### src/rtl/flash_key_cmd_seq_if.sv
// Byte-level SPI master handshake between the key command sequencer and the SPI byte master.
// master: sequencer side (drives tx bytes, receives rx bytes); slave: SPI byte master side.
interface flash_key_cmd_seq_if;
  logic       tx_valid;
  logic [7:0] tx_data;
  logic       tx_last;
  logic       tx_ready;
  logic       rx_valid;
  logic [7:0] rx_data;

  modport master (
    output tx_valid, tx_data, tx_last,
    input  tx_ready, rx_valid, rx_data
  );

  modport slave (
    input  tx_valid, tx_data, tx_last,
    output tx_ready, rx_valid, rx_data
  );
endinterface

### src/rtl/flash_key_cmd_seq.sv
// SPI-flash operation sequencer driven by debounced key pulses (read / page program / sector erase).
// Latches key requests, runs one op at a time (priority SE > WR > RD) and emits
// byte frames to an SPI byte master, one tx/rx handshake per byte.
// Optional build macro: POLL_TIMEOUT_EN -- bounds RDSR polling to POLL_MAX frames and raises err.
module flash_key_cmd_seq #(
  parameter int unsigned PAGE_BYTES = 16,
  parameter logic [7:0]  DATA_SEED  = 8'hA5,
  parameter int unsigned POLL_MAX   = 1000000
) (
  input  logic                        clk,
  input  logic                        reset_n,
  input  logic                        key_rd,
  input  logic                        key_wr,
  input  logic                        key_se,
  input  logic [23:0]                 flash_addr,
  flash_key_cmd_seq_if.master         spi,
  output logic [7:0]                  rd_data,
  output logic                        rd_valid,
  output logic                        busy,
  output logic                        done,
  output logic                        err
);

  if (PAGE_BYTES < 1 || PAGE_BYTES > 256) begin : g_bad_page_bytes
    $error("PAGE_BYTES must be in 1..256");
  end
  if (POLL_MAX < 1) begin : g_bad_poll_max
    $error("POLL_MAX must be at least 1");
  end

  typedef enum logic [2:0] {
    S_IDLE,
    S_WREN,
    S_CMD,
    S_WAIT_RX,
    S_POLL,
    S_POLL_CHK,
    S_DONE
  } state_t;

  typedef enum logic [1:0] {
    OP_RD,
    OP_WR,
    OP_SE
  } op_t;

  // Index of the final byte of a RD/WR command frame (opcode + 3 address bytes + data).
  localparam logic [8:0] CMD_LAST_DATA = 9'(3 + PAGE_BYTES);

  // Pending request bits: [2]=SE, [1]=WR, [0]=RD.
  logic [2:0]  pend_q, pend_d, pend_clr;
  logic [2:0]  keys;

  state_t      state_q, state_d;
  state_t      ret_q, ret_d;       // frame state to resume after the rx byte returns
  op_t         op_q, op_d;
  logic [23:0] addr_q, addr_d;
  logic [8:0]  cnt_q, cnt_d;       // byte index within the current frame
  logic        wip_q, wip_d;       // last RDSR status bit 0

  logic        tx_valid_d, tx_last_d;
  logic [7:0]  tx_data_d;
  logic [7:0]  rd_data_d;
  logic        rd_valid_d, busy_d, done_d, err_d;

  logic [7:0]  nxt_byte;
  logic        nxt_last;
  logic [8:0]  cmd_last;

`ifdef POLL_TIMEOUT_EN
  localparam int unsigned POLL_CNT_W = $clog2(POLL_MAX + 1);
  logic [POLL_CNT_W-1:0] poll_cnt_q, poll_cnt_d;
`endif

  assign keys = {key_se, key_wr, key_rd};

  // Next-state, next-output and pending-flag logic.
  always_comb begin
    state_d    = state_q;
    ret_d      = ret_q;
    op_d       = op_q;
    addr_d     = addr_q;
    cnt_d      = cnt_q;
    wip_d      = wip_q;
    tx_valid_d = spi.tx_valid;
    tx_data_d  = spi.tx_data;
    tx_last_d  = spi.tx_last;
    rd_data_d  = rd_data;
    rd_valid_d = 1'b0;
    busy_d     = busy;
    done_d     = 1'b0;
    err_d      = err;
    pend_clr   = '0;
`ifdef POLL_TIMEOUT_EN
    poll_cnt_d = poll_cnt_q;
`endif

    cmd_last = (op_q == OP_SE) ? 9'd3 : CMD_LAST_DATA;

    // Byte the current frame state would present next.
    nxt_byte = '0;
    nxt_last = 1'b0;
    case (state_q)
      S_WREN: begin
        nxt_byte = 8'h06;
        nxt_last = 1'b1;
      end
      S_POLL: begin
        nxt_byte = (cnt_q == 9'd0) ? 8'h05 : 8'h00;
        nxt_last = (cnt_q != 9'd0);
      end
      S_CMD: begin
        case (cnt_q)
          9'd0: begin
            case (op_q)
              OP_SE:   nxt_byte = 8'hD8;
              OP_WR:   nxt_byte = 8'h02;
              default: nxt_byte = 8'h03;
            endcase
          end
          9'd1:    nxt_byte = addr_q[23:16];
          9'd2:    nxt_byte = addr_q[15:8];
          9'd3:    nxt_byte = addr_q[7:0];
          default: nxt_byte = (op_q == OP_WR) ? DATA_SEED + (cnt_q[7:0] - 8'd4) : 8'h00;
        endcase
        nxt_last = (cnt_q == cmd_last);
      end
      default: ;
    endcase

    case (state_q)
      S_IDLE: begin
        if (|pend_q) begin
          addr_d = flash_addr;
          cnt_d  = '0;
          busy_d = 1'b1;
          err_d  = 1'b0;
`ifdef POLL_TIMEOUT_EN
          poll_cnt_d = '0;
`endif
          if (pend_q[2]) begin
            op_d        = OP_SE;
            pend_clr[2] = 1'b1;
            state_d     = S_WREN;
          end else if (pend_q[1]) begin
            op_d        = OP_WR;
            pend_clr[1] = 1'b1;
            state_d     = S_WREN;
          end else begin
            op_d        = OP_RD;
            pend_clr[0] = 1'b1;
            state_d     = S_CMD;
          end
        end
      end

      S_WREN, S_CMD, S_POLL: begin
        if (!spi.tx_valid) begin
          tx_valid_d = 1'b1;
          tx_data_d  = nxt_byte;
          tx_last_d  = nxt_last;
        end else if (spi.tx_ready) begin
          tx_valid_d = 1'b0;
          ret_d      = state_q;
          state_d    = S_WAIT_RX;
        end
      end

      // tx_last still holds the flag of the byte just accepted, so it marks frame end here.
      S_WAIT_RX: begin
        if (spi.rx_valid) begin
          if (ret_q == S_CMD && op_q == OP_RD && cnt_q >= 9'd4) begin
            rd_data_d  = spi.rx_data;
            rd_valid_d = 1'b1;
          end
          if (spi.tx_last) begin
            cnt_d = '0;
            case (ret_q)
              S_WREN:  state_d = S_CMD;
              S_CMD:   state_d = (op_q == OP_RD) ? S_DONE : S_POLL;
              default: begin
                wip_d   = spi.rx_data[0];
                state_d = S_POLL_CHK;
`ifdef POLL_TIMEOUT_EN
                poll_cnt_d = poll_cnt_q + POLL_CNT_W'(1);
`endif
              end
            endcase
          end else begin
            cnt_d   = cnt_q + 9'd1;
            state_d = ret_q;
          end
        end
      end

      S_POLL_CHK: begin
        if (!wip_q) begin
          state_d = S_DONE;
        end else begin
`ifdef POLL_TIMEOUT_EN
          if (poll_cnt_q == POLL_CNT_W'(POLL_MAX)) begin
            err_d   = 1'b1;
            state_d = S_DONE;
          end else begin
            state_d = S_POLL;
          end
`else
          state_d = S_POLL;
`endif
        end
      end

      S_DONE: begin
        done_d  = 1'b1;
        busy_d  = 1'b0;
        state_d = S_IDLE;
      end

      default: state_d = S_IDLE;
    endcase

    // A key for an op already pending is dropped; clearing wins over a same-cycle key.
    pend_d = (pend_q & ~pend_clr) | (keys & ~pend_q);
  end

  // State and registered outputs with asynchronous active-low reset.
  always_ff @(posedge clk or negedge reset_n) begin
    if (!reset_n) begin
      state_q      <= S_IDLE;
      ret_q        <= S_IDLE;
      op_q         <= OP_RD;
      addr_q       <= '0;
      cnt_q        <= '0;
      wip_q        <= 1'b0;
      pend_q       <= '0;
      spi.tx_valid <= 1'b0;
      spi.tx_data  <= '0;
      spi.tx_last  <= 1'b0;
      rd_data      <= '0;
      rd_valid     <= 1'b0;
      busy         <= 1'b0;
      done         <= 1'b0;
      err          <= 1'b0;
`ifdef POLL_TIMEOUT_EN
      poll_cnt_q   <= '0;
`endif
    end else begin
      state_q      <= state_d;
      ret_q        <= ret_d;
      op_q         <= op_d;
      addr_q       <= addr_d;
      cnt_q        <= cnt_d;
      wip_q        <= wip_d;
      pend_q       <= pend_d;
      spi.tx_valid <= tx_valid_d;
      spi.tx_data  <= tx_data_d;
      spi.tx_last  <= tx_last_d;
      rd_data      <= rd_data_d;
      rd_valid     <= rd_valid_d;
      busy         <= busy_d;
      done         <= done_d;
      err          <= err_d;
`ifdef POLL_TIMEOUT_EN
      poll_cnt_q   <= poll_cnt_d;
`endif
    end
  end

endmodule
### src/flat_wrapper.sv
// flat-port wrapper written by rule: the top's interface ports become plain ports
module flash_key_cmd_seq_flat 
#(
  parameter int unsigned PAGE_BYTES = 16,
  parameter logic [7:0]  DATA_SEED  = 8'hA5,
  parameter int unsigned POLL_MAX   = 1000000
)
  (clk, reset_n, key_rd, key_wr, key_se, flash_addr, rd_data, rd_valid, busy, done, err, spi_tx_valid, spi_tx_data, spi_tx_last, spi_tx_ready, spi_rx_valid, spi_rx_data);
  flash_key_cmd_seq_if spi_i ();
  input  logic clk;
  input  logic reset_n;
  input  logic key_rd;
  input  logic key_wr;
  input  logic key_se;
  input  logic [23:0] flash_addr;
  output logic [7:0] rd_data;
  output logic rd_valid;
  output logic busy;
  output logic done;
  output logic err;
  output wire logic [$bits(spi_i.tx_valid)-1:0] spi_tx_valid;
  output wire logic [$bits(spi_i.tx_data)-1:0] spi_tx_data;
  output wire logic [$bits(spi_i.tx_last)-1:0] spi_tx_last;
  input wire logic [$bits(spi_i.tx_ready)-1:0] spi_tx_ready;
  input wire logic [$bits(spi_i.rx_valid)-1:0] spi_rx_valid;
  input wire logic [$bits(spi_i.rx_data)-1:0] spi_rx_data;
  assign spi_tx_valid = spi_i.tx_valid;
  assign spi_tx_data = spi_i.tx_data;
  assign spi_tx_last = spi_i.tx_last;
  assign spi_i.tx_ready = spi_tx_ready;
  assign spi_i.rx_valid = spi_rx_valid;
  assign spi_i.rx_data = spi_rx_data;
  flash_key_cmd_seq #(.PAGE_BYTES(PAGE_BYTES), .DATA_SEED(DATA_SEED), .POLL_MAX(POLL_MAX)) u_core (.clk(clk), .reset_n(reset_n), .key_rd(key_rd), .key_wr(key_wr), .key_se(key_se), .flash_addr(flash_addr), .spi(spi_i), .rd_data(rd_data), .rd_valid(rd_valid), .busy(busy), .done(done), .err(err));
endmodule
### config.mk
export PLATFORM = asap7
export DESIGN_NAME = flash_key_cmd_seq_flat
export DESIGN_NICKNAME = d
export VERILOG_FILES = /design/src/rtl/flash_key_cmd_seq_if.sv /design/src/rtl/flash_key_cmd_seq.sv /design/src/flat_wrapper.sv
export SDC_FILE = /design/constraint.sdc
export NUM_CORES = 1
export LEC_CHECK = 0
export ABC_AREA = 1
export BUFFER_PORTS_ARGS = -buffer_cell BUFx4_ASAP7_75t_R
export CAP_MARGIN = 25
export CORE_ASPECT_RATIO = 1.4
export CORE_UTILIZATION = 50
export CORNER = WC
export DETAILED_ROUTE_END_ITERATION = 7
export PLACE_DENSITY = 0.72
export SLEW_MARGIN = 20
export SYNTH_ARGS = -nofsm -noshare
export SYNTH_HDL_FRONTEND = slang
export SYNTH_SLANG_ARGS = --single-unit
### constraint.sdc
# times in ps, capacitances in fF
create_clock -name clk -period 380 [get_ports clk]
set_input_delay 19 -clock clk [delete_from_list [all_inputs] [get_ports clk]]
set_output_delay 19 -clock clk [all_outputs]
set_load 3 [all_outputs]
==> results of run 1 <==
## state kept, by name, summed over array words and instances, names as in the netlist, 2 cells and up
name and flops:
u_core.spi.tx_data 8, u_core.rd_data 8, u_core.pend_q 3, u_core.addr_q 24, u_core.state_q 3, u_core.op_q 2
u_core.ret_q 3, u_core.cnt_q 9
## critical path: stages (launching register included)
cell and delay (ps):
DFFASRHQNx1 117, BUFx3 45, AND3x2 29, OR3x2 73, BUFx2 43, AND3x1 36, OAI22x1 27
## final timing paths
path / startpoint / endpoint / cells after the start
max: u_core.state_q[0] / u_core.ret_q[2] / 6
min: reset_n / u_core.rd_data[5] / 3
max reg2reg: u_core.state_q[0] / u_core.ret_q[2] / 6
min reg2reg: u_core.rd_data[5] / u_core.rd_data[5] / 1
max in group asynchronous: reset_n / u_core.rd_data[4] / 4
min in group clk: flash_addr[22] / u_core.addr_q[22] / 4
## Yosys cell counts, drive strengths merged
library cell,n,area share
AND2,12,0.020
AND3,20,0.031
AND4,5,0.0089
AO21,34,0.052
AO32,5,0.010
AOI21,9,0.018
AOI211,1,0.0030
AOI22,3,0.0076
BUF,19,0.034
DFFASRHQN,66,0.43
INV,69,0.054
NAND2,50,0.088
NAND3,10,0.032
NOR2,43,0.069
NOR3,9,0.027
OA21,4,0.0071
OAI21,28,0.057
OAI22,9,0.023
OR2,1,0.0015
OR3,6,0.0094
TIEHI,1,0.00076
TIELO,1,0.00076
XOR2,4,0.011
## repair_timing
| item | in CTS | in global routing |
|---|---|---|
| endpoints found under the hold margin | 105 | 0 |
| cloned | 1 | 0 |
| setup buffers | 5 | 6 |
| endpoints found under the setup margin | 43 | 54 |
| hold buffers | 68 | 0 |
| pin swaps | 16 | 8 |
| gates resized for setup | 8 | 11 |
## area by class of cell
cell class,count,area share
Tie cell,67,0.0361
Clock buffer,13,0.0190
Multi-Input combinational cell,254,0.343
Sequential cell,66,0.308
Inverter,69,0.0393
Timing Repair Buffer,209,0.219
Clock inverter,3,0.00305
Tap cell,92,0.0330
## kinds of logic (layout without fill, tap and decap cells)
group | after synthesis | in the layout | synth area share
buf+inv | 88 | 294 | 0.0880
xor+xnor | 4 | 4 | 0.0111
simple gates | 156 | 157 | 0.288
other cells | 2 | 67 | 0.00152
compound gates | 93 | 93 | 0.177
flops | 66 | 66 | 0.434
## report_power, final
group | internal, mW | switching (mW)
Clock | 0.0605 | 0.0573
Combinational | 0.239 | 0.266
Sequential | 0.230 | 0.0439
## per-stage QoR
stage / hold WS (ps) / setup WS (ps) / power (mW) / setup TNS, ps / std cells
3_5_place_dp: 63.9 / -23.7 / 0.754 / -300 / 677
2_1_floorplan: -9.25 / -31.4 / 0.634 / -382 / 474
5_1_grt: 6.89 / -32.3 / 0.931 / -699 / 773
6_report: 7.32 / -24.0 / 0.897 / -318 / 773
4_1_cts: 7.13 / -12.3 / 0.888 / -164 / 767
3_3_place_gp: 62.2 / -14.1 / 0.748 / -96.2 / 677
## metal layers
metal	GRT usage	vias up	part of all wire
M7	0	-	0
M6	0	0	0
M2	0.193	2380	0.34
M1	-	1775	-
M3	0.217	206	0.56
M5	0.0341	0	0.034
M4	0.0228	43	0.070
==> impl_results.md, run 1 <==
- Status: finished, violations left
- Failing checks: negative setup slack
- Post-layout util: 0.726
- Synth Register Bits: 66
- Cts bufs inserted: 9
- Cell area after synthesis: just under 60 um2
- Footprint of the multi-input gates: between 20 and 30 um2
- Crit Path Category: register to register
- Max rail drop VDD: around 4.4 mV
- M4 WL: ~85 um
- CP endpoint kind: register
- Area after DPL: approximately 73 um2
- Slew @ Worst Pin: approximately 190 ps
- Final HPWL DP: between 800 and 900 um
- Clock sink count: 66
- Flop2flop setup slack: -24 ps
- Clock Latency Late Sink: 91 ps
- Fraction of layout cells with a size suffix above 1: 0.417
- GR Overflow Total: 0
- Post-layout nets: between 700 and 800
- Gate Count Post-Synth: ~410
- Final Hold Fails: 0
- Worst endpoint required time: 437 ps
- Initial drt markers: 100
- Commonest non-fill, non-tap cells in the layout: BUFx2, BUFx4, DFFASRHQNx1, TIEHIx1, INVx1
- Synth warnings: 1
- M3 wire length: between 600 and 700 um
- WL/cell: between 1.5 and 2 um
- PortBufs: 59
- Die Footprint: ~160 um2
- Minimum clock period: ~400 ps
- Fill cells: around 570
- Crit Path Max Fanout: 5
- Max_cap viols: 0
- Vias in the first global route: approximately 4400
- H-tree levels: 3
- Worst Hold Class: input pin to asynchronous set/reset pin
- GR Util All Layers: 0.0965
- Root Driver: BUFx4
- Pre-antenna DRT Iters: 4
- Initial Utilization: 0.515
- RD Place Congestion: 0.556
- Slew Viols, Final: 0
- RSZ-0062 raised after global routing: yes
- I/O pin count: slightly above 60
- Worst-path clk slew: approximately 32 ps
- Post-Route WL: between 1 and 1.5 mm
- Die width: 11.1 um
- Worst EP arrival: around 460 ps
- Drt drc: 0
- Commonest non-fill, non-tap cell in the layout: BUFx2
- Clk_skew: approximately 6.3 ps
- CTS tree: done
- Via/cell ratio: around 5.7
- Largest net degree at the start of global routing: 53
- Final instance area: roughly 81 um2
- Avg Inst Size Synth: 0.141 um2
- Core ar.: about 110 um2
- Startpoint Class: register
- Max Fclk: around 2.5 GHz
- Unique cell type count in the Yosys netlist: 36
- FP Rows: between 40 and 50
- Post-route ant nets: 0
- DIE HEIGHT: around 15 um
- Routed length on M2: 410 um
- Seq/Total Area, Yosys: 0.434
- Final worst slack: -24.0 ps
- Register Area: about 25 um2
- Final worst-path cycle share: 1.06
- Vias: 4404
- Leakage Power: about 900 nW
- First-pass GRT wire length: 2.01 mm
- ANT cells: 0
- # setup viols final: 38
- P&R area growth vs syn: 41.0%
- CTS Buffer Depth: 2
- Power Dens Cells: approximately 11000 nW/um2
- Slew HR: 0.418
No activity file was read; power rests on OpenSTA's default activity.
==> inputs of run 2 (changes only) <==
Settings changed: CORE_ASPECT_RATIO 1.4 to 1.5.
==> impl_results.md, run 2 (synthesis results as in run 1) <==
- Status: finished, violations left
- Failing checks: negative setup slack
- Clock sink count: 66
- Final Hold Fails: 0
- Slew Viols, Final: 0
- Critical Path, Cell by Cell: AND3x2 -> NAND2x2 -> NAND2x2 -> NAND3x2 -> INVx2 -> NAND2x1 -> AND3x2
- Cts bufs inserted: 9
- CP endpoint kind: register
- Initial Utilization: 0.512
- RSZ-0062 raised after global routing: yes
- Drt drc: 0
- WP buf/inv: 1
- Root Driver: BUFx4
- Vias in the first global route: between 4000 and 5000
- Initial drt markers: between 80 and 90
- GR Util All Layers: 0.0987
- CTS tree: done
- Max rail drop VDD: approximately 4.4 mV
- Crit Path Category: register to register
- Flop2flop setup slack: -14 ps
- DIE HEIGHT: approximately 15 um
- Non-Filler Instances: around 800
- Pre-antenna DRT Iters: 4
- Startpoint Class: register
- Worst Hold Class: input pin to asynchronous set/reset pin
- Via/cell ratio: 5.73
- Setup_tns: -118 ps
- Final HPWL DP: just over 900 um
- Max_cap viols: 0
- Die width: around 11 um
- Die Footprint: 163 um2
- Dpl cells: around 680
- Max reg flops: 24
- ANT cells: 0
- H-tree levels: 3
- Slew HR: 0.425
- Largest net degree at the start of global routing: around 50
- Commonest non-fill, non-tap cells in the layout: BUFx2, BUFx4, DFFASRHQNx1, TIEHIx1, INVx1
- Final Power: between 0.9 and 1 mW
- Critical path's top delay family: simple AND/OR/NAND/NOR gates
- # setup viols final: 21
- Power Dens Cells: ~11000 nW/um2
- Post-layout nets: approximately 720
- Crit Path Max Fanout: 5
- Core ar.: about 110 um2
- Max Fclk: ~2.5 GHz
- Post-route ant nets: 0
- CP max-delay cell: DFFASRHQNx1
- M4 WL: 93 um
- M3 wire length: 707 um
- Worst EP arrival: approximately 460 ps
- Clk_skew: between 7 and 8 ps
- Final worst slack: -13.9 ps
- CTS Buffer Depth: 2
- PortBufs: 59
- RD Place Congestion: approximately 0.63
- Vias: 4506
- Critical Path Max Stage Delay: about 130 ps
- Largest registers: u_core.addr_q: 24 flops, u_core.cnt_q: 9 flops
- Slew @ Worst Pin: 184 ps
- Minimum clock period: 394 ps
- WL/cell: approximately 1.6 um
- Commonest non-fill, non-tap cell in the layout: BUFx2
- Fraction of layout cells with a size suffix above 1: 0.430
- GR Overflow Total: 0
- I/O pin count: slightly above 60
- Clock Latency Late Sink: approximately 93 ps
- First-pass GRT wire length: 2.04 mm
- Biggest register: u_core.addr_q
- Leakage Power: just over 900 nW
- Post-Route WL: approximately 1.2 mm
- Worst-path clk slew: 35 ps
- Routed length on M2: approximately 390 um
- FP Rows: 48
- P&R area growth vs syn: 43.3%
- Worst endpoint required time: ~440 ps
- Final worst-path cycle share: 1.04
[run 2: cell types whose count changed in the layout (fill, tap and decap cells not counted), moves of 3 or more]
| cell | before | now |
|---|---|---|
| NAND2x1 | 39 | 36 |
| NAND2x2 | 12 | 15 |
| BUFx3 | 10 | 13 |
| BUFx2 | 131 | 134 |
[run 2: power breakdown]
part	switching [mW]	internal, mW	leakage (nW)
sequential	0.0437	0.229	156
combinational	0.271	0.246	745
clock	0.0614	0.0636	33.6
total	0.376	0.539	934
[run 2: final timing paths]
path                                endpoint  cells past startpoint               from
max                          u_core.cnt_q[7]                      7  u_core.state_q[1]
min                        u_core.addr_q[22]                      3            reset_n
max reg2reg                  u_core.cnt_q[7]                      7  u_core.state_q[1]
min reg2reg                u_core.rd_data[6]                      1  u_core.rd_data[6]
max in group asynchronous  u_core.rd_data[7]                      4            reset_n
min in group clk            u_core.addr_q[5]                      4      flash_addr[5]
[run 2: metrics by stage]
step / worst slack (ps) / cell area (um2) / hold WS [ps] / util
after detailed placement: -21.4 / 72.8 / 62.8 / 0.646
after CTS: -10.7 / 80.9 / 6.81 / 0.718
after global placement: -12.2 / 72.8 / 62.3 / 0.646
after global routing: -21.3 / 82.6 / 7.57 / 0.733
final: -13.9 / 82.6 / 6.67 / 0.733
after floorplan: -31.4 / 60.5 / -9.25 / -
[run 2: cell type report]
type	count	area (um2)
Clock buffer	12	1.53
Clock inverter	4	0.365
Fill cell	577	30.1
Inverter	69	3.15
Multi-Input combinational cell	254	28.1
Sequential cell	66	25.0
Tap cell	96	2.80
Tie cell	67	2.93
Timing Repair Buffer	218	18.7
[run 2: tightest hold or removal path: stages]
cell,delay (ps)
BUFx2,19
BUFx2,23
BUFx4,86
[run 2: repair_timing]
action,in CTS,in global routing
setup endpoints to repair,39,39
hold buffers,68,0
resized for setup,11,15
setup buffers,8,14
pin swaps,10,17
gates cloned,1,1
endpoints found under the hold margin,105,0
[run 2: layer usage]
layer,up-vias,GRT usage,share of wire
M1,1793,-,-
M2,2449,0.187,0.31
M3,217,0.227,0.57
M4,47,0.0290,0.075
M5,0,0.0333,0.039
M6,0,0,0
M7,-,0,0
==> inputs of run 3 (changes only) <==
Settings changed: BUFFER_PORTS_ARGS -buffer_cell BUFx4_ASAP7_75t_R to -buffer_cell BUFx2_ASAP7_75t_R.
==> impl_results.md, run 3 (synthesis results as in run 1) <==
- PortBufs: around 60
- Post-Route WL: between 1 and 1.5 mm
- Largest registers: u_core.addr_q: 24 flops, u_core.cnt_q: 9 flops
- Max Fclk: between 2 and 3 GHz
- GR Util All Layers: 0.0941
- Critical Path, Cell by Cell: BUFx3 -> AND3x2 -> OR3x2 -> NAND2x2 -> AND2x4 -> OAI21x1 -> NAND2x2
- Crit Path Max Fanout: 5
- GR Overflow Total: 0
- Clk_skew: between 6 and 7 ps
- Clock Latency Late Sink: roughly 90 ps
- H-tree levels: 3
- Fill cells: 579
- Root Driver: BUFx4
- Worst EP arrival: 460 ps
- Cts bufs inserted: 9
- RD Place Congestion: ~0.56
- First-pass GRT wire length: 1.94 mm
- CP max-delay cell: DFFASRHQNx1
- Final worst-path cycle share: 1.04
- WL/cell: ~1.5 um
- Max rail drop VDD: roughly 3.5 mV
- P&R area growth vs syn: 39.2%
- Crit Path Category: register to register
- Reg-to-reg endpoint: u_core.state_q[1]
- Status: finished, violations left
- Failing checks: negative setup slack
- M4 WL: between 80 and 90 um
- Final worst slack: -16.9 ps
- Startpoint Class: register
- Clock sink count: 66
- Worst Hold Class: input pin to register
- Fraction of layout cells with a size suffix above 1: 0.418
- Crit path top cell by count: NAND2x2
- RSZ-0062 raised after global routing: yes
- Leakage Power: 868 nW
- I/O pin count: 61
- Post-layout util: 0.712
- Die Footprint: between 150 and 200 um2
- WP buf/inv: 1
- Final Hold Fails: 0
- Max_cap viols: 0
- CP endpoint kind: register
- Initial drt markers: 66
- Worst-path clk slew: around 32 ps
- Pre-antenna DRT Iters: 4
- Critical path's top delay family: simple AND/OR/NAND/NOR gates
- ANT cells: 0
- Slew @ Worst Pin: a little over 90 ps
- # setup viols final: 19
- Slew Viols, Final: 0
- Post-layout nets: about 720
- FP Rows: 48
- Biggest register: u_core.addr_q
- Vias in the first global route: 4375
- Slew HR: 0.711
- Vias: roughly 4500
- Max reg flops: 24
- DIE HEIGHT: 15.1 um
- Worst min-delay path startpoint: flash_addr[16]
- Setup_tns: -129 ps
- Hold path cells: 4
- Post-route ant nets: 0
- Initial Utilization: 0.512
- Via/cell ratio: 5.75
- Hold EP: u_core.addr_q[16]
- R2R Path Start: u_core.state_q[0]
- Minimum clock period: 397 ps
- Register Area: ~25 um2
- Drt drc: 0
- Worst endpoint required time: between 400 and 500 ps
- CTS Buffer Depth: 2
- CTS tree: done
- Die width: 10.8 um
- Core ar.: 113 um2
- Cells on worst reg2reg path: 7
- Commonest non-fill, non-tap cell in the layout: BUFx2
- M3 wire length: between 600 and 700 um
- Routed length on M2: between 300 and 400 um
- Footprint of the multi-input gates: roughly 28 um2
- Largest net degree at the start of global routing: 38
- Power Dens Cells: approximately 11000 nW/um2
- Critical Path Max Stage Delay: roughly 110 ps
- Top Metal Used: M5
- Flop2flop setup slack: -17 ps
- Final HPWL DP: ~900 um
- Commonest non-fill, non-tap cells in the layout: BUFx2, DFFASRHQNx1, TIEHIx1, INVx1
run 3: area by class of cell:
type | instances | share of cell area
repair buffers | 215 | 0.212
flip-flops and latches | 66 | 0.312
multi-input cells | 254 | 0.346
tie cells | 67 | 0.0365
well taps | 96 | 0.0349
clock inverters | 2 | 0.00182
clock buffers | 12 | 0.0180
inverters | 69 | 0.0391
run 3: worst max-delay path by stage:
stage | start | endpoint | slack, ps | cells past startpoint
after detailed placement | u_core.state_q[2] | u_core.spi.tx_last | -25 | 6
after global routing | u_core.state_q[0] | u_core.state_q[1] | -27 | 7
final | u_core.state_q[0] | u_core.state_q[1] | -17 | 7
after CTS | u_core.state_q[0] | u_core.state_q[1] | -10 | 7
after floorplan | u_core.state_q[1] | u_core.state_q[0] | -31 | 8
after global placement | u_core.state_q[0] | u_core.spi.tx_last | -14 | 6
run 3: what timing repair did:
| item | CTS | global route |
|---|---|---|
| pin swaps | 9 | 13 |
| hold buffers | 69 | 2 |
| endpoints found under the hold margin | 76 | 2 |
| cloned | 1 | 1 |
| setup buffers | 4 | 11 |
| gates resized for setup | 11 | 6 |
| setup endpoints to repair | 23 | 36 |
run 3: per-layer routing:
layer	global-route usage	vias up
M7	0	-
M6	0	0
M5	0.0368	0
M4	0.0231	49
M3	0.211	219
M2	0.185	2440
M1	-	1786
run 3: power breakdown:
part	internal, mW	switching (mW)
clock	0.0556	0.0536
sequential	0.230	0.0427
combinational	0.231	0.267
total	0.517	0.363
run 3: worst min-delay path, delay by kind of cell:
kind / cells / cell delay (ps)
AND/OR/NAND/NOR: 1 / 23
AO/OA/AOI/OAI: 1 / 28
buffers and inverters: 2 / 50
run 3: through the flow:
step	area (um2)	setup WS, ps	instances	total power [mW]	hold WS, ps
2_1_floorplan	60.5	-31.4	474	0.634	-9.25
3_3_place_gp	71.2	-13.9	677	0.734	51.2
3_5_place_dp	71.2	-24.8	677	0.741	51.8
4_1_cts	78.5	-9.99	765	0.867	0.0780
5_1_grt	80.2	-26.6	781	0.915	0.562
6_report	80.2	-16.9	781	0.881	6.30
